<file path="config.mk">
export PLATFORM = asap7
export DESIGN_NAME = spi_slave_flat
export DESIGN_NICKNAME = d
export VERILOG_FILES = /design/src/rtl/spi_slave_if.sv /design/src/rtl/spi_slave.sv /design/src/flat_wrapper.sv
export SDC_FILE = /design/constraint.sdc
export NUM_CORES = 1
export LEC_CHECK = 0
export BUFFER_PORTS_ARGS = -buffer_cell BUFx2_ASAP7_75t_R
export CORE_ASPECT_RATIO = 1.4
export CORE_MARGIN = 1.5
export CORE_UTILIZATION = 52
export CORNER = BC
export CTS_CLUSTER_DIAMETER = 20
export DETAILED_ROUTE_END_ITERATION = 10
export PLACE_DENSITY = 0.77
export REMOVE_ABC_BUFFERS = 1
export SYNTH_ARGS = -nofsm -noshare
export SYNTH_HDL_FRONTEND = slang
export SYNTH_SLANG_ARGS = --single-unit
</file>
<file path="constraint.sdc">
# times in ps, capacitances in fF
create_clock -name clk_i -period 195 [get_ports clk_i]
set_clock_uncertainty 15 [all_clocks]
set_input_delay 9.75 -clock clk_i [delete_from_list [all_inputs] [get_ports clk_i]]
set_output_delay 9.75 -clock clk_i [all_outputs]
set_load 2 [all_outputs]
</file>
<file path="src/rtl/spi_slave_if.sv">
// ---------------------------------------------------------------------------
// spi_slave_if
//   Parallel-side bundle between spi_slave and the local register/bus logic.
//
//   Signals (directions as seen from the SPI slave):
//     tx_data_i     in   response word for the next frame
//     tx_valid_i    in   tx_data_i valid
//     tx_ready_o    out  TX holding buffer empty
//     rx_data_o     out  last complete received word
//     rx_valid_o    out  one-cycle pulse: rx_data_o updated
//     tx_underrun_o out  one-cycle pulse: frame started with empty TX buffer
//     frame_err_o   out  one-cycle pulse: CS released before a full word
//     busy_o        out  frame in progress
//
//   Handshake: a TX word transfers on any rising clk edge where
//   tx_valid_i && tx_ready_o. The producer holds tx_data_i stable while
//   tx_valid_i is high and not yet accepted; ready never depends on valid.
//   RX has no backpressure: rx_data_o is valid in the cycle rx_valid_o is
//   high and stays put until the next complete frame.
// ---------------------------------------------------------------------------
interface spi_slave_if #(
  parameter int DATA_WIDTH = 8
);
  logic [DATA_WIDTH-1:0] tx_data_i;
  logic                  tx_valid_i;
  logic                  tx_ready_o;
  logic [DATA_WIDTH-1:0] rx_data_o;
  logic                  rx_valid_o;
  logic                  tx_underrun_o;
  logic                  frame_err_o;
  logic                  busy_o;

  modport slave (
    input  tx_data_i, tx_valid_i,
    output tx_ready_o, rx_data_o, rx_valid_o, tx_underrun_o, frame_err_o, busy_o
  );

  modport master (
    output tx_data_i, tx_valid_i,
    input  tx_ready_o, rx_data_o, rx_valid_o, tx_underrun_o, frame_err_o, busy_o
  );
endinterface

</file>
<file path="src/rtl/spi_slave.sv">
// ---------------------------------------------------------------------------
// spi_slave
//   SPI target for the 8-bit SPI master link (CS active low, SCLK idles high,
//   master drives MOSI on falling edges and samples MISO on rising edges,
//   MSB first). SCLK/CS/MOSI are oversampled in the clk_i domain, which must
//   run at least 4x SCLK.
//
//   Ports:
//     clk_i        system clock
//     aresetn_i    asynchronous active-low reset
//     sclk_i       SPI clock from master
//     cs_i         chip select, active low
//     mosi_i       serial data from master
//     miso_o       serial data to master
//     miso_oe_o    MISO output enable, high while a frame is active
//     dbg_state_o  current FSM state (0 IDLE, 1 ACTIVE, 2 DONE)
//     bus          parallel TX/RX side, see spi_slave_if
// ---------------------------------------------------------------------------
module spi_slave #(
  parameter int                    DATA_WIDTH  = 8,
  parameter int                    SYNC_STAGES = 2,  // must be >= 2
  parameter logic [DATA_WIDTH-1:0] IDLE_TX     = {DATA_WIDTH{1'b1}}
) (
  input  logic        clk_i,
  input  logic        aresetn_i,
  input  logic        sclk_i,
  input  logic        cs_i,
  input  logic        mosi_i,
  output logic        miso_o,
  output logic        miso_oe_o,
  output logic [1:0]  dbg_state_o,
  spi_slave_if.slave  bus
);

  localparam int CNT_W = $clog2(DATA_WIDTH + 1);
  localparam logic [CNT_W-1:0] LAST_BIT = CNT_W'(DATA_WIDTH - 1);

  typedef enum logic [1:0] {
    ST_IDLE   = 2'd0,
    ST_ACTIVE = 2'd1,
    ST_DONE   = 2'd2
  } state_t;

  // Synchronizers, preset to the idle line levels so reset release does not
  // look like an edge on a quiet bus.
  logic [SYNC_STAGES-1:0] r_sclk_sync;
  logic [SYNC_STAGES-1:0] r_cs_sync;
  logic [SYNC_STAGES-1:0] r_mosi_sync;
  logic                   r_sclk_d;
  logic                   r_cs_d;

  logic w_sclk_s, w_cs_s, w_mosi_s;
  logic w_sclk_rise, w_sclk_fall, w_cs_fall, w_cs_rise;

  always_ff @(posedge clk_i or negedge aresetn_i) begin
    if (!aresetn_i) begin
      r_sclk_sync <= '1;
      r_cs_sync   <= '1;
      r_mosi_sync <= '0;
      r_sclk_d    <= 1'b1;
      r_cs_d      <= 1'b1;
    end else begin
      r_sclk_sync <= {r_sclk_sync[SYNC_STAGES-2:0], sclk_i};
      r_cs_sync   <= {r_cs_sync[SYNC_STAGES-2:0], cs_i};
      r_mosi_sync <= {r_mosi_sync[SYNC_STAGES-2:0], mosi_i};
      r_sclk_d    <= w_sclk_s;
      r_cs_d      <= w_cs_s;
    end
  end

  assign w_sclk_s    = r_sclk_sync[SYNC_STAGES-1];
  assign w_cs_s      = r_cs_sync[SYNC_STAGES-1];
  // MOSI goes through the same depth as SCLK, so at a synced rise it holds
  // the bit the master set up before that physical rise.
  assign w_mosi_s    = r_mosi_sync[SYNC_STAGES-1];
  assign w_sclk_rise =  w_sclk_s & ~r_sclk_d;
  assign w_sclk_fall = ~w_sclk_s &  r_sclk_d;
  assign w_cs_fall   = ~w_cs_s   &  r_cs_d;
  assign w_cs_rise   =  w_cs_s   & ~r_cs_d;

  state_t                r_state;
  logic [DATA_WIDTH-1:0] r_tx_buf;
  logic                  r_tx_full;
  logic [DATA_WIDTH-1:0] r_tx_shift;
  logic [DATA_WIDTH-1:0] r_rx_shift;
  logic [CNT_W-1:0]      r_bit_cnt;
  logic                  r_miso;
  logic                  r_miso_oe;
  logic                  r_busy;
  logic [DATA_WIDTH-1:0] r_rx_data;
  logic                  r_rx_pend;
  logic                  r_rx_valid;
  logic                  r_underrun;
  logic                  r_frame_err;

  always_ff @(posedge clk_i or negedge aresetn_i) begin
    if (!aresetn_i) begin
      r_state     <= ST_IDLE;
      r_tx_buf    <= '0;
      r_tx_full   <= 1'b0;
      r_tx_shift  <= '0;
      r_rx_shift  <= '0;
      r_bit_cnt   <= '0;
      r_miso      <= 1'b0;
      r_miso_oe   <= 1'b0;
      r_busy      <= 1'b0;
      r_rx_data   <= '0;
      r_rx_pend   <= 1'b0;
      r_rx_valid  <= 1'b0;
      r_underrun  <= 1'b0;
      r_frame_err <= 1'b0;
    end else begin
      // rx_data_o is updated one cycle before rx_valid_o is raised.
      r_rx_valid  <= r_rx_pend;
      r_rx_pend   <= 1'b0;
      r_underrun  <= 1'b0;
      r_frame_err <= 1'b0;

      // Accept only into an empty buffer, so this never collides with the
      // frame-start consume below (that path requires a full buffer). A word
      // written in the load cycle therefore waits for the next frame.
      if (bus.tx_valid_i && !r_tx_full) begin
        r_tx_buf  <= bus.tx_data_i;
        r_tx_full <= 1'b1;
      end

      case (r_state)
        ST_IDLE: begin
          if (w_cs_fall) begin
            if (r_tx_full) begin
              r_tx_shift <= r_tx_buf;
              r_miso     <= r_tx_buf[DATA_WIDTH-1];
              r_tx_full  <= 1'b0;
            end else begin
              r_tx_shift <= IDLE_TX;
              r_miso     <= IDLE_TX[DATA_WIDTH-1];
              r_underrun <= 1'b1;
            end
            r_bit_cnt <= '0;
            r_miso_oe <= 1'b1;
            r_busy    <= 1'b1;
            r_state   <= ST_ACTIVE;
          end
        end

        ST_ACTIVE: begin
          if (w_sclk_rise) begin
            r_rx_shift <= {r_rx_shift[DATA_WIDTH-2:0], w_mosi_s};
            r_bit_cnt  <= r_bit_cnt + 1'b1;
            if (r_bit_cnt == LAST_BIT) begin
              r_rx_data <= {r_rx_shift[DATA_WIDTH-2:0], w_mosi_s};
              r_rx_pend <= 1'b1;
              // CS rising together with the final rise still completes.
              if (w_cs_rise) begin
                r_miso_oe <= 1'b0;
                r_miso    <= 1'b0;
                r_busy    <= 1'b0;
                r_state   <= ST_IDLE;
              end else begin
                r_state   <= ST_DONE;
              end
            end else if (w_cs_rise) begin
              r_frame_err <= 1'b1;
              r_miso_oe   <= 1'b0;
              r_miso      <= 1'b0;
              r_busy      <= 1'b0;
              r_state     <= ST_IDLE;
            end
          end else if (w_cs_rise) begin
            r_frame_err <= 1'b1;
            r_miso_oe   <= 1'b0;
            r_miso      <= 1'b0;
            r_busy      <= 1'b0;
            r_state     <= ST_IDLE;
          end else if (w_sclk_fall && (r_bit_cnt != '0)) begin
            // The master's leading fall (count 0) is skipped: the MSB has
            // been on the line since CS fell.
            r_tx_shift <= r_tx_shift << 1;
            r_miso     <= r_tx_shift[DATA_WIDTH-2];
          end
        end

        ST_DONE: begin
          if (w_cs_rise) begin
            r_miso_oe <= 1'b0;
            r_miso    <= 1'b0;
            r_busy    <= 1'b0;
            r_state   <= ST_IDLE;
          end
        end

        default: r_state <= ST_IDLE;
      endcase
    end
  end

  assign miso_o            = r_miso;
  assign miso_oe_o         = r_miso_oe;
  assign dbg_state_o       = r_state;
  assign bus.tx_ready_o    = ~r_tx_full;
  assign bus.rx_data_o     = r_rx_data;
  assign bus.rx_valid_o    = r_rx_valid;
  assign bus.tx_underrun_o = r_underrun;
  assign bus.frame_err_o   = r_frame_err;
  assign bus.busy_o        = r_busy;

endmodule

</file>
<file path="src/flat_wrapper.sv">
// flat-port wrapper written by rule: the top's interface ports become plain ports
module spi_slave_flat 
#(
  parameter int                    DATA_WIDTH  = 8,
  parameter int                    SYNC_STAGES = 2,                 
  parameter logic [DATA_WIDTH-1:0] IDLE_TX     = {DATA_WIDTH{1'b1}}
)
  (clk_i, aresetn_i, sclk_i, cs_i, mosi_i, miso_o, miso_oe_o, dbg_state_o, bus_tx_data_i, bus_tx_valid_i, bus_tx_ready_o, bus_rx_data_o, bus_rx_valid_o, bus_tx_underrun_o, bus_frame_err_o, bus_busy_o);
  spi_slave_if #(.DATA_WIDTH(DATA_WIDTH)) bus_i ();
  input  logic clk_i;
  input  logic aresetn_i;
  input  logic sclk_i;
  input  logic cs_i;
  input  logic mosi_i;
  output logic miso_o;
  output logic miso_oe_o;
  output logic [1:0] dbg_state_o;
  input wire logic [$bits(bus_i.tx_data_i)-1:0] bus_tx_data_i;
  input wire logic [$bits(bus_i.tx_valid_i)-1:0] bus_tx_valid_i;
  output wire logic [$bits(bus_i.tx_ready_o)-1:0] bus_tx_ready_o;
  output wire logic [$bits(bus_i.rx_data_o)-1:0] bus_rx_data_o;
  output wire logic [$bits(bus_i.rx_valid_o)-1:0] bus_rx_valid_o;
  output wire logic [$bits(bus_i.tx_underrun_o)-1:0] bus_tx_underrun_o;
  output wire logic [$bits(bus_i.frame_err_o)-1:0] bus_frame_err_o;
  output wire logic [$bits(bus_i.busy_o)-1:0] bus_busy_o;
  assign bus_i.tx_data_i = bus_tx_data_i;
  assign bus_i.tx_valid_i = bus_tx_valid_i;
  assign bus_tx_ready_o = bus_i.tx_ready_o;
  assign bus_rx_data_o = bus_i.rx_data_o;
  assign bus_rx_valid_o = bus_i.rx_valid_o;
  assign bus_tx_underrun_o = bus_i.tx_underrun_o;
  assign bus_frame_err_o = bus_i.frame_err_o;
  assign bus_busy_o = bus_i.busy_o;
  spi_slave #(.DATA_WIDTH(DATA_WIDTH), .SYNC_STAGES(SYNC_STAGES), .IDLE_TX(IDLE_TX)) u_core (.clk_i(clk_i), .aresetn_i(aresetn_i), .sclk_i(sclk_i), .cs_i(cs_i), .mosi_i(mosi_i), .miso_o(miso_o), .miso_oe_o(miso_oe_o), .dbg_state_o(dbg_state_o), .bus(bus_i));
endmodule
</file>
<file path="asap7_excerpts/config.mk">
# Some lines of asap7/config.mk
# The design's config.mk overrides what is set with ?=.
export DONT_USE_CELLS          = *x1p*_ASAP7* *xp*_ASAP7*
export DONT_USE_CELLS          += SDF* ICG*
export IO_PLACER_H             ?= M4
export IO_PLACER_V             ?= M5
export MIN_ROUTING_LAYER       ?= M2
export MIN_CLK_ROUTING_LAYER   ?= M4
export MAX_ROUTING_LAYER       ?= M7
</file>
<file path="asap7_excerpts/tech.lef">
# Some lines of asap7/lef/asap7_tech_1x_201209.lef
LAYER M2
  TYPE ROUTING ;
  DIRECTION HORIZONTAL ;
  WIDTH 0.018 ;
  PITCH 0.045 0.036 ;
END M2
LAYER M3
  TYPE ROUTING ;
  DIRECTION VERTICAL ;
  PITCH 0.036 ;
  WIDTH 0.018 ;
END M3
LAYER M4
  TYPE ROUTING ;
  DIRECTION HORIZONTAL ;
  PITCH 0.048 ;
  WIDTH 0.024 ;
END M4
LAYER M5
  TYPE ROUTING ;
  DIRECTION VERTICAL ;
  PITCH 0.048 ;
  WIDTH 0.024 ;
END M5
LAYER M6
  TYPE ROUTING ;
  DIRECTION HORIZONTAL ;
  PITCH 0.064 ;
  WIDTH 0.032 ;
END M6
LAYER M7
  TYPE ROUTING ;
  DIRECTION VERTICAL ;
  PITCH 0.064 ;
  WIDTH 0.032 ;
  TYPE ROUTING ;
  DIRECTION VERTICAL ;
END M7
# Some lines of asap7/lef/asap7sc7p5t_28_R_1x_220121a.lef
SITE asap7sc7p5t
  CLASS CORE ;
  SIZE 0.054 BY 0.270 ;
END asap7sc7p5t
</file>
<file path="asap7_excerpts/setRC.tcl">
# Some lines of asap7/setRC.tcl
# Resistance in kohm and capacitance in fF, per um of wire. Final timing uses extracted values instead.
set_layer_rc -layer M2 -resistance 4.62311E-02 -capacitance 1.84542E-01
set_layer_rc -layer M3 -resistance 3.63251E-02 -capacitance 1.53955E-01
set_layer_rc -layer M4 -resistance 2.03083E-02 -capacitance 1.89434E-01
set_layer_rc -layer M5 -resistance 1.93005E-02 -capacitance 1.71593E-01
set_layer_rc -layer M6 -resistance 1.18619E-02 -capacitance 1.76146E-01
set_layer_rc -layer M7 -resistance 1.25311E-02 -capacitance 1.47030E-01
set_wire_rc -signal -resistance 3.23151E-02 -capacitance 1.73323E-01
set_wire_rc -clock -resistance 5.13971E-02 -capacitance 1.44549E-01
</file>
<file path="asap7_excerpts/cells.lib">
/* Parts of the Liberty data used for synthesis and timing (excerpt, values as in the source). It
   holds, for a selection of cell families, the type with the most instances after synthesis (run
   1). It also covers part of the worst setup path after layout (run 1). Delay tables are given for
   some arcs of that path. Further tables are examples, with their first few index points only.
   Units and nominal conditions, the same in each file, are given once. Other cells, attributes and
   tables are omitted. */
/* asap7/lib/NLDM/asap7sc7p5t_INVBUF_RVT_FF_nldm_220122.lib.gz */
library (asap7sc7p5t_INVBUF_RVT_FF_nldm_211120) {
  delay_model : table_lookup;
  capacitive_load_unit (1,ff);
  leakage_power_unit : "1pW";
  time_unit : "1ps";
  voltage_unit : "1V";
  input_threshold_pct_fall : 50;
  input_threshold_pct_rise : 50;
  nom_temperature : 0;
  nom_voltage : 0.77;
  output_threshold_pct_fall : 50;
  output_threshold_pct_rise : 50;
  slew_lower_threshold_pct_fall : 10;
  slew_lower_threshold_pct_rise : 10;
  slew_upper_threshold_pct_fall : 90;
  slew_upper_threshold_pct_rise : 90;
  operating_conditions (PVT_0P77V_0C) {
    process : 1;
    temperature : 0;
    voltage : 0.77;
  }
  cell (INVx1_ASAP7_75t_R) {
    area : 0.04374;
    leakage_power () {
      value : 32.6162;
    }
    pin (Y) {
      direction : output;
      function : "!A";
      max_capacitance : 46.08;
    }
    pin (A) {
      direction : input;
      capacitance : 0.683716;
      rise_capacitance : 0.683678;
      fall_capacitance : 0.683716;
    }
  }
}
/* asap7/lib/NLDM/asap7sc7p5t_OA_RVT_FF_nldm_211120.lib.gz */
library (asap7sc7p5t_OA_RVT_FF_nldm_211120) {
  power_lut_template (power_template_7x7_x1) {
    variable_1 : input_transition_time;
    variable_2 : total_output_net_capacitance;
  }
  cell (OA21x2_ASAP7_75t_R) {
    area : 0.10206;
    leakage_power () {
      value : 118.393;
    }
    pin (Y) {
      direction : output;
      function : "(A1 * B) + (A2 * B)";
      max_capacitance : 92.16;
      internal_power () {
        related_pin : "B";
        when : "(!A1 * A2)";
        rise_power (power_template_7x7_x1) {
          index_1 ("5, 10, 20");
          index_2 ("1.44, 2.88");
          values ( \
            "0.2211, 0.231332", \
            "0.215092, 0.224645", \
            "0.210249, 0.217085" \
          );
        }
      }
    }
    pin (A1) {
      direction : input;
      capacitance : 0.618357;
      rise_capacitance : 0.61012;
      fall_capacitance : 0.618357;
    }
    pin (A2) {
      direction : input;
      capacitance : 0.64849;
      rise_capacitance : 0.64849;
      fall_capacitance : 0.648421;
    }
    pin (B) {
      direction : input;
      capacitance : 0.636321;
      rise_capacitance : 0.636321;
      fall_capacitance : 0.629252;
    }
  }
}
/* asap7/lib/NLDM/asap7sc7p5t_SIMPLE_RVT_FF_nldm_211120.lib.gz */
library (asap7sc7p5t_SIMPLE_RVT_FF_nldm_250407) {
  lu_table_template (delay_template_7x7) {
    variable_1 : input_net_transition;
    variable_2 : total_output_net_capacitance;
  }
  cell (AND2x2_ASAP7_75t_R) {
    area : 0.08748;
    cell_leakage_power : 91.3895;
    leakage_power () {
      value : 91.3895;
    }
    pin (Y) {
      direction : output;
      function : "(A * B)";
      max_capacitance : 92.16;
    }
    pin (A) {
      direction : input;
      capacitance : 0.565527;
      rise_capacitance : 0.565527;
      fall_capacitance : 0.554236;
    }
    pin (B) {
      direction : input;
      capacitance : 0.577011;
      rise_capacitance : 0.576139;
      fall_capacitance : 0.577011;
    }
  }
  cell (NAND2x1_ASAP7_75t_R) {
    area : 0.08748;
    cell_leakage_power : 73.0228;
    leakage_power () {
      value : 73.0228;
    }
    pin (Y) {
      direction : output;
      function : "(!A) + (!B)";
      max_capacitance : 46.08;
    }
    pin (A) {
      direction : input;
      capacitance : 1.07898;
      rise_capacitance : 1.07898;
      fall_capacitance : 1.04531;
    }
    pin (B) {
      direction : input;
      capacitance : 1.08055;
      rise_capacitance : 1.07894;
      fall_capacitance : 1.08055;
    }
  }
  cell (OR5x1_ASAP7_75t_R) {
    area : 0.11664;
    pin (Y) {
      direction : output;
      function : "(A) + (B) + (C) + (D) + (E)";
      max_capacitance : 46.08;
      timing () {
        related_pin : "D";
        timing_sense : positive_unate;
        timing_type : combinational;
        cell_fall (delay_template_7x7) {
          index_1 ("5, 10, 20, 40, 80, 160, 320");
          index_2 ("0.72, 1.44, 2.88, 5.76, 11.52, 23.04, 46.08");
          values ( \
            "31.0154, 34.1902, 39.3472, 47.8413, 62.5728, 89.858, 143.277", \
            "31.9488, 35.1254, 40.2692, 48.7728, 63.4906, 90.7866, 144.206", \
            "33.6021, 36.7786, 41.9195, 50.4247, 65.15, 92.4509, 145.871", \
            "36.3921, 39.5975, 44.7668, 53.2798, 68.0244, 95.3381, 148.739", \
            "40.2084, 43.5131, 48.8743, 57.6098, 72.5667, 99.9795, 153.383", \
            "46.3699, 49.8347, 55.3851, 64.3203, 79.5006, 107.21, 160.851", \
            "57.3596, 61.1592, 67.1435, 76.5934, 92.1576, 120.086, 173.673" \
          );
        }
      }
    }
    pin (A) {
      direction : input;
      capacitance : 0.56734;
      rise_capacitance : 0.56734;
      fall_capacitance : 0.565436;
    }
    pin (B) {
      direction : input;
      capacitance : 0.522478;
      rise_capacitance : 0.511084;
      fall_capacitance : 0.522478;
    }
    pin (C) {
      direction : input;
      capacitance : 0.520474;
      rise_capacitance : 0.508527;
      fall_capacitance : 0.520474;
    }
    pin (D) {
      direction : input;
      capacitance : 0.52088;
      rise_capacitance : 0.508005;
      fall_capacitance : 0.52088;
    }
    pin (E) {
      direction : input;
      capacitance : 0.561649;
      rise_capacitance : 0.547954;
      fall_capacitance : 0.561649;
    }
  }
}
/* asap7/lib/NLDM/asap7sc7p5t_SEQ_RVT_FF_nldm_220123.lib */
library (asap7sc7p5t_SEQ_RVT_FF_nldm_220123) {
  lu_table_template (delay_template_7x7) {
    variable_1 : input_net_transition;
    variable_2 : total_output_net_capacitance;
  }
  power_lut_template (passive_power_template_7x1) {
    variable_1 : input_transition_time;
  }
  cell (DFFASRHQNx1_ASAP7_75t_R) {
    area : 0.37908;
    leakage_power () {
      value : 190.671;
    }
    pin (QN) {
      direction : output;
      function : "IQN";
      max_capacitance : 46.08;
      timing () {
        related_pin : "CLK";
        timing_sense : non_unate;
        timing_type : rising_edge;
        cell_fall (delay_template_7x7) {
          index_1 ("5, 10, 20, 40, 80, 160, 320");
          index_2 ("0.72, 1.44, 2.88, 5.76, 11.52, 23.04, 46.08");
          values ( \
            "36.5224, 40.4407, 46.7566, 56.3899, 71.9257, 99.6584, 153.253", \
            "38.0546, 41.9779, 48.2945, 57.9249, 73.4601, 101.169, 154.744", \
            "40.8568, 44.7739, 51.0991, 60.73, 76.2625, 103.966, 157.508", \
            "45.0069, 48.9207, 55.2367, 64.8754, 80.4174, 108.155, 161.747", \
            "50.5199, 54.4289, 60.7485, 70.3828, 85.9414, 113.695, 167.257", \
            "57.7569, 61.6462, 67.9493, 77.5765, 93.1119, 120.851, 174.49", \
            "66.8251, 70.6945, 76.9778, 86.5942, 102.135, 129.85, 183.41" \
          );
        }
      }
    }
    pin (CLK) {
      direction : input;
      capacitance : 0.503152;
      rise_capacitance : 0.503152;
      fall_capacitance : 0.502958;
      internal_power () {
        when : "(!D * !RESETN * !SETN * !QN)";
        rise_power (passive_power_template_7x1) {
          index_1 ("5, 10, 20");
          values ( \
            "0.3345, 0.32966, 0.324972" \
          );
        }
      }
    }
    pin (D) {
      direction : input;
      capacitance : 0.623429;
      rise_capacitance : 0.623429;
      fall_capacitance : 0.620511;
    }
    pin (RESETN) {
      direction : input;
      capacitance : 0.802909;
      rise_capacitance : 0.802909;
      fall_capacitance : 0.800303;
    }
    pin (SETN) {
      direction : input;
      capacitance : 1.16446;
      rise_capacitance : 1.16211;
      fall_capacitance : 1.16446;
    }
    ff (IQN,IQNN) {
      clear : "!SETN";
      clocked_on : "CLK";
      next_state : "!D";
      preset : "!RESETN";
    }
  }
}
</file>
Use of the excerpt's cells after synthesis (run 1)

Cells by type:

| cell                          | count | total area (um2) |
|---|---|---|
| DFFASRHQNx1                   | 51    | 19.333 |
| INVx1                         | 28    | 1.225 |
| NAND2x1                       | 21    | 1.837 |
| OA21x2                        | 20    | 2.041 |
| AND2x2                        | 13    | 1.137 |
| OR5x1                         | 3     | 0.350 |
| types not in the excerpt (24) | 79    | 8.602 |
| total                         | 215   | 34.525 |

Cell delays on the worst setup path of the routed design (run 1)

Extracted parasitics: loads include the wires, and delays are computed at the effective capacitance, not at the whole load.

Path type: flip-flop to flip-flop
Launch clock arrival: 40.8 ps

Arcs:

| cell        | timing arc | edge in and out | wire delay to the input (ps) | slew at the input (ps) | output load (fF) | cell delay (ps) | arrival at the output (ps) |
|---|---|---|---|---|---|---|---|
| DFFASRHQNx1 | CLK to QN  | rise to fall    | 0.0                          | 32.1                   | 1.75             | 48.6            | 89.4 |
| AND4x1      | D to Y     | fall to fall    | 0.2                          | 21.2                   | 2.49             | 21.4            | 111.0 |
| OR5x1       | D to Y     | fall to fall    | 0.3                          | 15.5                   | 2.86             | 40.9            | 152.3 |
| AO31x2      | A2 to Y    | fall to fall    | 0.3                          | 23.3                   | 6.55             | 24.2            | 176.8 |
| AOI211x1    | B to Y     | fall to rise    | 1.1                          | 20.8                   | 0.78             | 12.7            | 190.7 |
| AO21x2      | B to Y     | rise to rise    | 0.1                          | 16.0                   | 0.88             | 14.1            | 204.8 |

Arrival: 204.9 ps
Required time: 208.8 ps
Slack: 3.9 ps

==> flow_metrics.py, run 1 <==
metrics = {
    "timing": {
        "slew_headroom_pct": 70.2,
        "period_needed_ps": 191,
        "holdWs_ps": 4.37,
        "worst_pin_slew_ps": 95.3,
        "timing.fmax_mhz": 5230,
        "finalHoldViolations": 0,
        "setup_violations": 0,
        "fin_crit_sh_pct": 98.0,
        "slew_violations": 0,
        "tns_ps": 0,
    },
    "setup_path": {
        "cp-end-kind": "flip-flop",
        "path_cells": "AND4x1, OR5x1, AO31x2, AOI211x1, AO21x2",
        "critPathLaunchType": "flip-flop",
        "arrival_ps": 205,
        "crit_family": "simple AND/OR/NAND/NOR gates",
        "critical_path.slowest_cell": "DFFASRHQNx1",
        "cp_slowest_stage_delay_ps": 49,
        "crit_buf_inv": 0,
        "required_ps": 209,
        "path_class": "reg2reg",
        "crit_fanout": 6,
    },
    "drt": {
        "wl_m2_um": 214,
        "firstDrtPassIters": 2,
        "num_vias": 2476,
        "routed_via_density": 5.63,
        "dr_wl_m3_um": 365,
        "wl_m4_um": 52,
        "wl_per_cell_um": 1.46,
        "routed_wl_um": 643,
        "ant_nets": 0,
        "drc": 0,
        "drtIter0Drc": 13,
        "highest_layer": "M5",
    },
    "finish": {
        "area_growth_pct": 36.6,
        "stdcell_area_um2": 47.2,
        "regArea_um2": 19.3,
        "nets": 383,
        "drive_gt1_share_pct": 43.8,
        "stdcell_count": 440,
        "fill_cells": 316,
        "insertedDiodeCount": 0,
        "multiInputGateArea_um2": 13.2,
    },
    "power": {
        "cellLeakagePower_nw": 23.1,
        "ir_worst_vdd_uv": 6250,
        "power.total_w": 0.00129,
        "power_density_mw_per_mm2": 27300,
    },
    "place": {
        "placed_cells_incl_taps": 373,
        "place_area_um2": 41.7,
        "io_buffers": 30,
        "hpwl_um": 421,
        "place.gp.congestion": 0.515,
    },
    "yosys": {
        "synth_comb_area_leader": "simple AND/OR/NAND/NOR gates",
        "ys_seq_area_share_pct": 56.0,
        "async_flop_share_pct": 100,
        "netlist_area_um2": 34.5,
        "netlist_instances": 215,
        "synth.most_common_cell": "DFFASRHQNx1",
        "yosys.area_share.simple_pct": 18.5,
        "synth_xor_area_share_pct": 0,
        "synth_area_leader_cell": "DFFASRHQNx1",
        "synth-seq-cells": 51,
        "synth.distinct_cells": 30,
        "synthTopCellsByCount": "DFFASRHQNx1, INVx1, NAND2x1, OA21x2, AND2x2",
        "postSynthAreaPerCell_um2": 0.161,
        "ys_warn_count": 1,
        "yosys.area.top_type_share_pct": 56.0,
        "synth-adder-area-share_pct": 0,
        "synthFlopType": "DFFASRHQNx1",
        "synth_area_leaders": "DFFASRHQNx1, OA21x2, NAND2x1, INVx1, AND2x2",
        "synth-compound-area-share_pct": 18.3,
    },
    "global_route": {
        "grt_pass1_vias": 2378,
        "track_usage_pct": 6.37,
        "grt_pass1_wl_um": 1070,
        "grt_overflow": 0,
        "grt_start_max_net_pins": 28,
    },
    "floorplanning": {
        "die_h_um": 12.6,
        "die-area_um2": 125,
        "ios": 31,
        "rows": 35,
        "floorplan.initialDensity_pct": 53.3,
        "fp.dieW_um": 9.89,
        "core_area_um2": 64.8,
    },
    "clocking": {
        "clock_latency_ps": 42,
        "path_clk_slew_ps": 32,
        "cts_made_buffers": 5,
        "cts-root-buf": "BUFx2",
        "cts.path.max_buffers": 2,
        "cts_tree": "done",
        "clkSinkCount": 51,
        "htreeDepth": 2,
    },
    "run": {
        "maxCapViolations": 0,
    },
    "status": {
        "status": "completed",
    },
    "worst_hold_path": {
        "worstHoldPathType": "in2async",
    },
}
## final timing paths
kind	startpoint	end	slack (ps)	cells after the start
max	u_core.r_bit_cnt[2]	u_core.r_tx_shift[6]	4	5
min	aresetn_i	u_core.bus.rx_data_o[4]	4	6
max reg2reg	u_core.r_bit_cnt[2]	u_core.r_tx_shift[6]	4	5
min reg2reg	u_core.r_mosi_sync[0]	u_core.r_mosi_sync[1]	17	1
max in group asynchronous	aresetn_i	u_core.r_sclk_d	106	5
min in group clk_i	mosi_i	u_core.r_mosi_sync[0]	9	6
## worst reg2reg max path, stage by stage (launching register included)
cell,delay [ps]
DFFASRHQNx1,49
AND4x1,22
OR5x1,41
AO31x2,25
AOI211x1,14
AO21x2,14
## power by group
| part | leakage (nW) | switching (W) | internal [W] |
|---|---|---|---|
| clock network | 0.565 | 0.000118 | 0.0000877 |
| logic | 16.7 | 0.000226 | 0.000265 |
| registers | 5.86 | 0.0000943 | 0.000498 |
| total | 23.1 | 0.000439 | 0.000850 |
## area by class of cell
cell class	instances	share of cell area, %
tie	51	4.73
sequential	51	41.0
multi-input combinational	124	28.0
timing repair buffer	104	17.2
clock buffer	8	1.67
inverter	32	3.12
tap	70	4.33
## registers in the layout, indices dropped and copies added, names as in the netlist
| name | flops |
|---|---|
| u_core.bus.rx_data_o | 8 |
| u_core.r_tx_buf | 8 |
| u_core.r_rx_shift | 7 |
| u_core.r_tx_shift | 7 |
| u_core.r_bit_cnt | 4 |
| u_core.dbg_state_o | 2 |
| u_core.r_cs_sync | 2 |
| u_core.r_mosi_sync | 2 |
| u_core.r_sclk_sync | 2 |
| u_core.bus.busy_o | 1 |
| u_core.bus.frame_err_o | 1 |
| u_core.bus.rx_valid_o | 1 |
| u_core.bus.tx_underrun_o | 1 |
| u_core.miso_o | 1 |
| u_core.r_cs_d | 1 |
| u_core.r_rx_pend | 1 |
| u_core.r_sclk_d | 1 |
| u_core.r_tx_full | 1 |
## routing by layer
metal	up-vias	track usage [%]
M7	-	0
M6	0	0
M5	0	1.36
M4	16	2.33
M3	116	14.4
M2	1373	12.7
M1	971	-
## stage by stage
stage               util (%)  setup slack [ps]
finish                  72.8              3.87
global route            72.8             -1.83
CTS                     71.7              2.40
detailed placement      64.3              8.17
global placement        64.3              8.50
floorplan                  -             -8.03
## cells by family (layout without fill, tap and decap cells)
group                  Yosys count  in the layout
buffers and inverters           41            144
AO/OA/AOI/OAI                   55             56
other                            1             51
flip-flops                      51             51
AND/OR/NAND/NOR                 67             68
## layout by cell type, fill, tap and decap left out, drive strengths merged
cell type | synthesis | final
OAI22 | 1 | 1
NAND3 | 1 | 1
AO31 | 1 | 2
OR2 | 2 | 2
OR5 | 3 | 3
AND4 | 5 | 5
NAND2 | 21 | 21
AO21 | 14 | 14
INV | 32 | 32
DFFASRHQN | 51 | 51
OAI21 | 3 | 3
AOI22 | 1 | 1
OR4 | 1 | 1
AOI21 | 8 | 8
AND5 | 1 | 2
AND2 | 14 | 14
AOI211 | 6 | 6
AND3 | 11 | 11
OA21 | 20 | 20
NOR2 | 4 | 4
BUF | 9 | 112
OA211 | 1 | 1
OR3 | 4 | 4
TIEHI | 1 | 51
## repair_timing
item                                    in CTS  in global routing
hold buffers                                55                  0
setup buffers                                0                  2
hold endpoints to repair                    39                  0
endpoints found under the setup margin       0                 12
resized for setup                            0                  1
No activity file was read; power rests on OpenSTA's default activity.
==> run 2: changes to the inputs <==
--- a/config.mk
+++ b/config.mk
@@ -10,3 +10,3 @@
 export CORE_MARGIN = 1.5
-export CORE_UTILIZATION = 52
+export CORE_UTILIZATION = 41
 export CORNER = BC
@@ -14,4 +14,4 @@
 export DETAILED_ROUTE_END_ITERATION = 10
-export PLACE_DENSITY = 0.77
 export REMOVE_ABC_BUFFERS = 1
+export SKIP_CTS_REPAIR_TIMING = 1
 export SYNTH_ARGS = -nofsm -noshare
==> constraint.sdc (replaced) <==
# times in ps, capacitances in fF
create_clock -name clk_i -period 195 [get_ports clk_i]
set_clock_uncertainty 15 [all_clocks]
set_input_delay 29.25 -clock clk_i [delete_from_list [all_inputs] [get_ports clk_i]]
set_output_delay 29.25 -clock clk_i [all_outputs]
set_load 2 [all_outputs]
==> run 2 against run 1 <==
Final cell count fell by 3.9%. Combinational power decreased by 11%. Non-clock buffer count shrank 24. Sequential share of layout area is 1.7 points higher. Via count down 4.6%. First-iteration DRC count rose to 3.2 times the previous value. Power is 4.4% lower. Critical path depth unchanged. Global-route usage decreased by 1.5 points. Clock-buffer cell count unchanged.
==> flow_metrics.py, run 2 (synthesized netlist as in run 1, its figures left out) <==
metrics = {
    "status": {
        "status": "completed",
    },
    "setup_path": {
        "rr_startpoint": "u_core.dbg_state_o[0]",
        "required_ps": 210,
        "cp-startpoint": "u_core.dbg_state_o[0]",
        "path_class": "reg2reg",
        "crit_fanout": 6,
        "cp-end-kind": "flip-flop",
        "arrival_ps": 208,
        "critPathLaunchType": "flip-flop",
    },
    "floorplanning": {
        "ios": 31,
        "die-area_um2": 149,
        "core_area_um2": 81.3,
        "die_h_um": 13.9,
        "floorplan.initialDensity_pct": 42.5,
        "fp.dieW_um": 10.8,
        "rows": 39,
    },
    "clocking": {
        "clock_latency_ps": 42,
        "path_clk_slew_ps": 32,
        "cts_tree": "done",
        "cts-root-buf": "BUFx2",
        "clkSinkCount": 51,
        "cts_made_buffers": 5,
        "htreeDepth": 2,
        "cts.path.max_buffers": 2,
    },
    "drt": {
        "routed_wl_um": 614,
        "drc": 0,
        "drtIter0Drc": 42,
        "routed_via_density": 5.59,
        "num_vias": 2363,
        "wl_per_cell_um": 1.45,
        "ant_nets": 0,
        "firstDrtPassIters": 2,
    },
    "finish": {
        "utilization_pct": 55.7,
        "drive_gt1_share_pct": 39.7,
        "insertedDiodeCount": 0,
        "multiInputGateArea_um2": 13.0,
        "stdcell_area_um2": 45.3,
        "layout_common_cells": "BUFx2, DFFASRHQNx1, TIEHIx1",
        "stdcell_count": 423,
        "layout_commonest_cell": "BUFx2",
        "fill_cells": 435,
        "nets": 358,
        "area_growth_pct": 31.3,
        "regArea_um2": 19.3,
    },
    "power": {
        "ir_worst_vdd_uv": 7350,
        "cellLeakagePower_nw": 22.0,
        "power_density_mw_per_mm2": 27200,
    },
    "timing": {
        "setup_violations": 0,
        "period_needed_ps": 193,
        "slew_headroom_pct": 82.8,
        "rsz0062_at_grt": "yes",
        "worst_pin_slew_ps": 54.9,
        "timing.fmax_mhz": 5190,
        "tns_ps": 0,
        "slew_violations": 0,
        "fin_crit_sh_pct": 98.9,
        "finalHoldViolations": 0,
    },
    "place": {
        "io_buffers": 30,
        "placed_cells_incl_taps": 382,
        "place_area_um2": 41.9,
        "hpwl_um": 430,
        "place.gp.congestion": 0.497,
    },
    "global_route": {
        "grt_overflow": 0,
        "grt_pass1_wl_um": 915,
        "grt_pass1_vias": 2009,
        "track_usage_pct": 4.84,
        "grt_start_max_net_pins": 31,
    },
    "worst_hold_path": {
        "worstHoldStart": "mosi_i",
        "worstHoldPathType": "in2reg",
    },
    "run": {
        "maxCapViolations": 0,
    },
}
[run 2: cell types whose count changed in the layout (fill, tap and decap cells not counted)]
cell	change
AND2x2	-1
AND2x4	+1
AND5x2	-1
BUFx12	+1
BUFx2	-26
BUFx3	+4
BUFx4f	+1
BUFx6f	-2
BUFx8	-2
[run 2: area by class of cell]
cell class / count / share of cell area [%]
sequential: 51 / 42.7
multi-input combinational: 123 / 28.6
timing repair buffer: 80 / 13.9
tap: 78 / 5.02
tie: 51 / 4.92
inverter: 32 / 3.25
clock buffer: 8 / 1.64
[run 2: path summary, 6_finish.rpt]
path                                               to  slack (ps)  cells past startpoint
worst min register to register  u_core.r_mosi_sync[1]          14                      1
max in group asynchronous          u_core.r_tx_buf[1]         107                      5
worst max-delay path             u_core.r_tx_shift[3]           2                      5
worst min-delay path            u_core.r_mosi_sync[0]           4                      4
min in group asynchronous               u_core.r_cs_d           7                      4
worst max register to register   u_core.r_tx_shift[3]           2                      5
[run 2: through the flow]
step / power (W) / hold slack [ps] / worst slack [ps]
after floorplan: 0.000914 / -11.5 / -8.03
after global placement: 0.00102 / 15.4 / 8.15
after detailed placement: 0.00102 / 15.4 / 6.36
after CTS: 0.00122 / -33.3 / -11.6
after global routing: 0.00128 / 0.770 / -1.92
final: 0.00123 / 3.66 / 2.23
[run 2: power by group]
| group | switching (W) | total [W] | leakage [nW] | internal [W] |
|---|---|---|---|---|
| clock | 0.000120 | 0.000203 | 0.533 | 0.0000828 |
| sequential | 0.0000937 | 0.000592 | 5.86 | 0.000498 |
| combinational | 0.000207 | 0.000438 | 15.6 | 0.000231 |
| total | 0.000421 | 0.00123 | 22.0 | 0.000811 |
[run 2: worst max-delay path, cell delays in order (launching register included)]
cell and delay (ps):
DFFASRHQNx1 56, BUFx3 20, OR5x1 35, AO31x2 24, AOI211x1 13, AO21x2 14
[run 2: metal layers]
| metal | GRT usage (%) | routed length [µm] | part of all wire, % | vias up |
|---|---|---|---|---|
| M1 | - | - | - | 917 |
| M2 | 9.58 | 215 | 35 | 1338 |
| M3 | 10.1 | 333 | 54 | 92 |
| M6 | 0 | 0 | 0 | 0 |
| M7 | 0 | 0 | 0 | - |
| M5 | 1.69 | 19 | 3.1 | 0 |
| M4 | 2.24 | 45 | 7.3 | 16 |
==> run 3: changes to the inputs <==
ABC_AREA = 1   (was not set)
==> run 3 against run 2 <==
Critical path type unchanged. Global-route usage is 0.13 points higher. Setup slack better by 2.8 ps. Sequential share of layout area is 2.8 points lower. Highest routed layer unchanged. Hold slack worse by 0.38 ps. Synthesized area is 7.5% higher. Critical endpoint is now u_core.r_tx_shift[1]. Final cell count is 8.7% higher. First-iteration DRC count is 26% lower.
==> flow_metrics.py, run 3 <==
metrics = {
    "timing": {
        "setup_violations": 0,
        "fin_crit_sh_pct": 97.4,
        "slew_headroom_pct": 81.6,
        "rsz0062_at_grt": "yes",
        "finalHoldViolations": 0,
        "period_needed_ps": 190,
        "worst_pin_slew_ps": 58.8,
        "slew_violations": 0,
        "timing.fmax_mhz": 5260,
    },
    "drt": {
        "num_vias": 2344,
        "ant_nets": 0,
        "routed_wl_um": 615,
        "wl_per_cell_um": 1.34,
        "wl_m2_um": 218,
        "drc": 0,
        "drtIter0Drc": 31,
        "dr_wl_m3_um": 341,
        "firstDrtPassIters": 2,
        "wl_m4_um": 36,
        "routed_via_density": 5.10,
        "highest_layer": "M5",
    },
    "setup_path": {
        "cp-startpoint": "u_core.dbg_state_o[1]",
        "rr_startpoint": "u_core.dbg_state_o[1]",
        "path_class": "reg2reg",
        "crit_fanout": 9,
        "rr_worst_depth": 8,
        "required_ps": 212,
        "critPathLaunchType": "flip-flop",
        "rrSetupSlack_ps": 5,
        "cp-end-kind": "flip-flop",
        "endpoint": "u_core.r_tx_shift[1]",
        "r2r_end": "u_core.r_tx_shift[1]",
        "arrival_ps": 207,
    },
    "floorplanning": {
        "die_h_um": 14.3,
        "rows": 41,
        "fp.dieW_um": 11.0,
        "core_area_um2": 88.5,
        "floorplan.initialDensity_pct": 42.0,
        "die-area_um2": 157,
        "ios": 31,
    },
    "yosys": {
        "netlist_instances": 243,
        "ys_warn_count": 1,
        "synthFlopType": "DFFASRHQNx1",
        "synth.most_common_cell": "DFFASRHQNx1",
        "ys_seq_area_share_pct": 52.1,
        "synth_comb_area_leader": "simple AND/OR/NAND/NOR gates",
        "async_flop_share_pct": 100,
        "yosys.area_share.simple_pct": 24.2,
        "netlist_area_um2": 37.1,
        "synth-compound-area-share_pct": 14.6,
        "synth_area_leader_cell": "DFFASRHQNx1",
        "synthTopCellsByCount": "DFFASRHQNx1, INVx1, AO21x1, NOR2x1, NAND2x1",
        "synth_xor_area_share_pct": 0.864,
        "yosys.area.top_type_share_pct": 52.1,
        "postSynthAreaPerCell_um2": 0.153,
        "synth_area_leaders": "DFFASRHQNx1, AO21x1, NOR2x1, NAND2x1, NAND2x2",
        "synth-adder-area-share_pct": 0,
        "synth.distinct_cells": 27,
        "synth-seq-cells": 51,
    },
    "status": {
        "status": "completed",
    },
    "global_route": {
        "grt_overflow": 0,
        "grt_start_max_net_pins": 23,
        "track_usage_pct": 4.96,
        "grt_pass1_vias": 2171,
        "grt_pass1_wl_um": 1020,
    },
    "finish": {
        "nets": 391,
        "layout_common_cells": "BUFx2, DFFASRHQNx1, TIEHIx1",
        "layout_commonest_cell": "BUFx2",
        "area_growth_pct": 30.8,
        "insertedDiodeCount": 0,
        "stdcell_count": 460,
        "drive_gt1_share_pct": 32.0,
        "fill_cells": 494,
        "utilization_pct": 54.9,
    },
    "clocking": {
        "cts-root-buf": "BUFx4",
        "cts_tree": "done",
        "cts.path.max_buffers": 2,
        "clock_latency_ps": 45,
        "htreeDepth": 2,
        "path_clk_slew_ps": 22,
        "clkSinkCount": 51,
        "cts_made_buffers": 5,
    },
    "place": {
        "io_buffers": 30,
        "hpwl_um": 467,
        "placed_cells_incl_taps": 415,
        "place.gp.congestion": 0.524,
    },
    "power": {
        "cellLeakagePower_nw": 22.5,
        "ir_worst_vdd_uv": 6900,
        "power_density_mw_per_mm2": 26400,
    },
    "run": {
        "maxCapViolations": 0,
    },
    "worst_hold_path": {
        "worstHoldPathType": "in2reg",
    },
}
==> run 3: changes by cell type after synthesis, sizes merged, moves of 11 or more <==
cell / before / now
NOR2: 4 / 34
OA21: 20 / 1
AO21: 14 / 32
NAND2: 21 / 35
INV: 32 / 45
OAI21: 3 / 14
==> run 3: kinds of logic after synthesis <==
| family | count (synthesis) |
|---|---|
| xor+xnor | 2 |
| flops | 51 |
| buf+inv | 51 |
| other cells | 1 |
| simple gates | 84 |
| compound gates | 54 |
==> run 3: power by group <==
group / switching [W] / internal (W)
sequential: 0.0000740 / 0.000459
combinational: 0.000303 / 0.000236
clock: 0.000139 / 0.0000734
total: 0.000516 / 0.000769
==> run 3: how the worst min path moves through the flow <==
stage	startpoint	end	slack, ps	cells past startpoint
floorplan	aresetn_i	u_core.r_cs_d	-12	0
global placement	cs_i	u_core.r_cs_sync[0]	15	1
detailed placement	mosi_i	u_core.r_mosi_sync[0]	15	1
CTS	sclk_i	u_core.r_sclk_sync[0]	-35	1
global route	bus_tx_data_i[5]	u_core.r_tx_buf[5]	2	4
finish	bus_tx_data_i[2]	u_core.r_tx_buf[2]	3	4
==> run 3: cell type report <==
cell class / instances / area (µm²) / area share, %
clock buffer: 5 / 0.510 / 1.05
timing repair buffer: 83 / 6.66 / 13.7
multi-input combinational: 140 / 14.7 / 30.3
inverter: 45 / 2.23 / 4.59
clock inverter: 3 / 0.481 / 0.991
tie: 51 / 2.23 / 4.59
tap: 82 / 2.39 / 4.92
sequential: 51 / 19.3 / 39.8
==> run 3: critical path: stages, from the launching register on <==
cell and delay [ps]:
DFFASRHQNx1 45, BUFx6f 18, INVx8 5, NOR2x2 21, NAND3x2 13, NAND2x2 22, BUFx3 18, NAND3x1 10
NAND2x2 10
==> run 3: stage by stage <==
stage | total power, W | TNS, ps | setup WS (ps) | instance area (µm²) | hold WS [ps]
2_1_floorplan | 0.000957 | -441 | -36.6 | 38.5 | -11.5
3_3_place_gp | 0.00105 | 0 | 1.03 | 44.6 | 15.3
3_5_place_dp | 0.00105 | -1.50 | -1.48 | 44.6 | 15.4
4_1_cts | 0.00126 | -11.7 | -4.64 | 45.6 | -35.4
5_1_grt | 0.00134 | -3.14 | -1.19 | 48.6 | 1.90
6_report | 0.00128 | 0 | 5.01 | 48.6 | 3.28
==> run 3: layer usage <==
layer,track usage [%],vias up
M1,-,961
M6,0,0
M7,0,-
M5,1.80,0
M2,9.92,1300
M4,1.60,21
M3,10.8,62
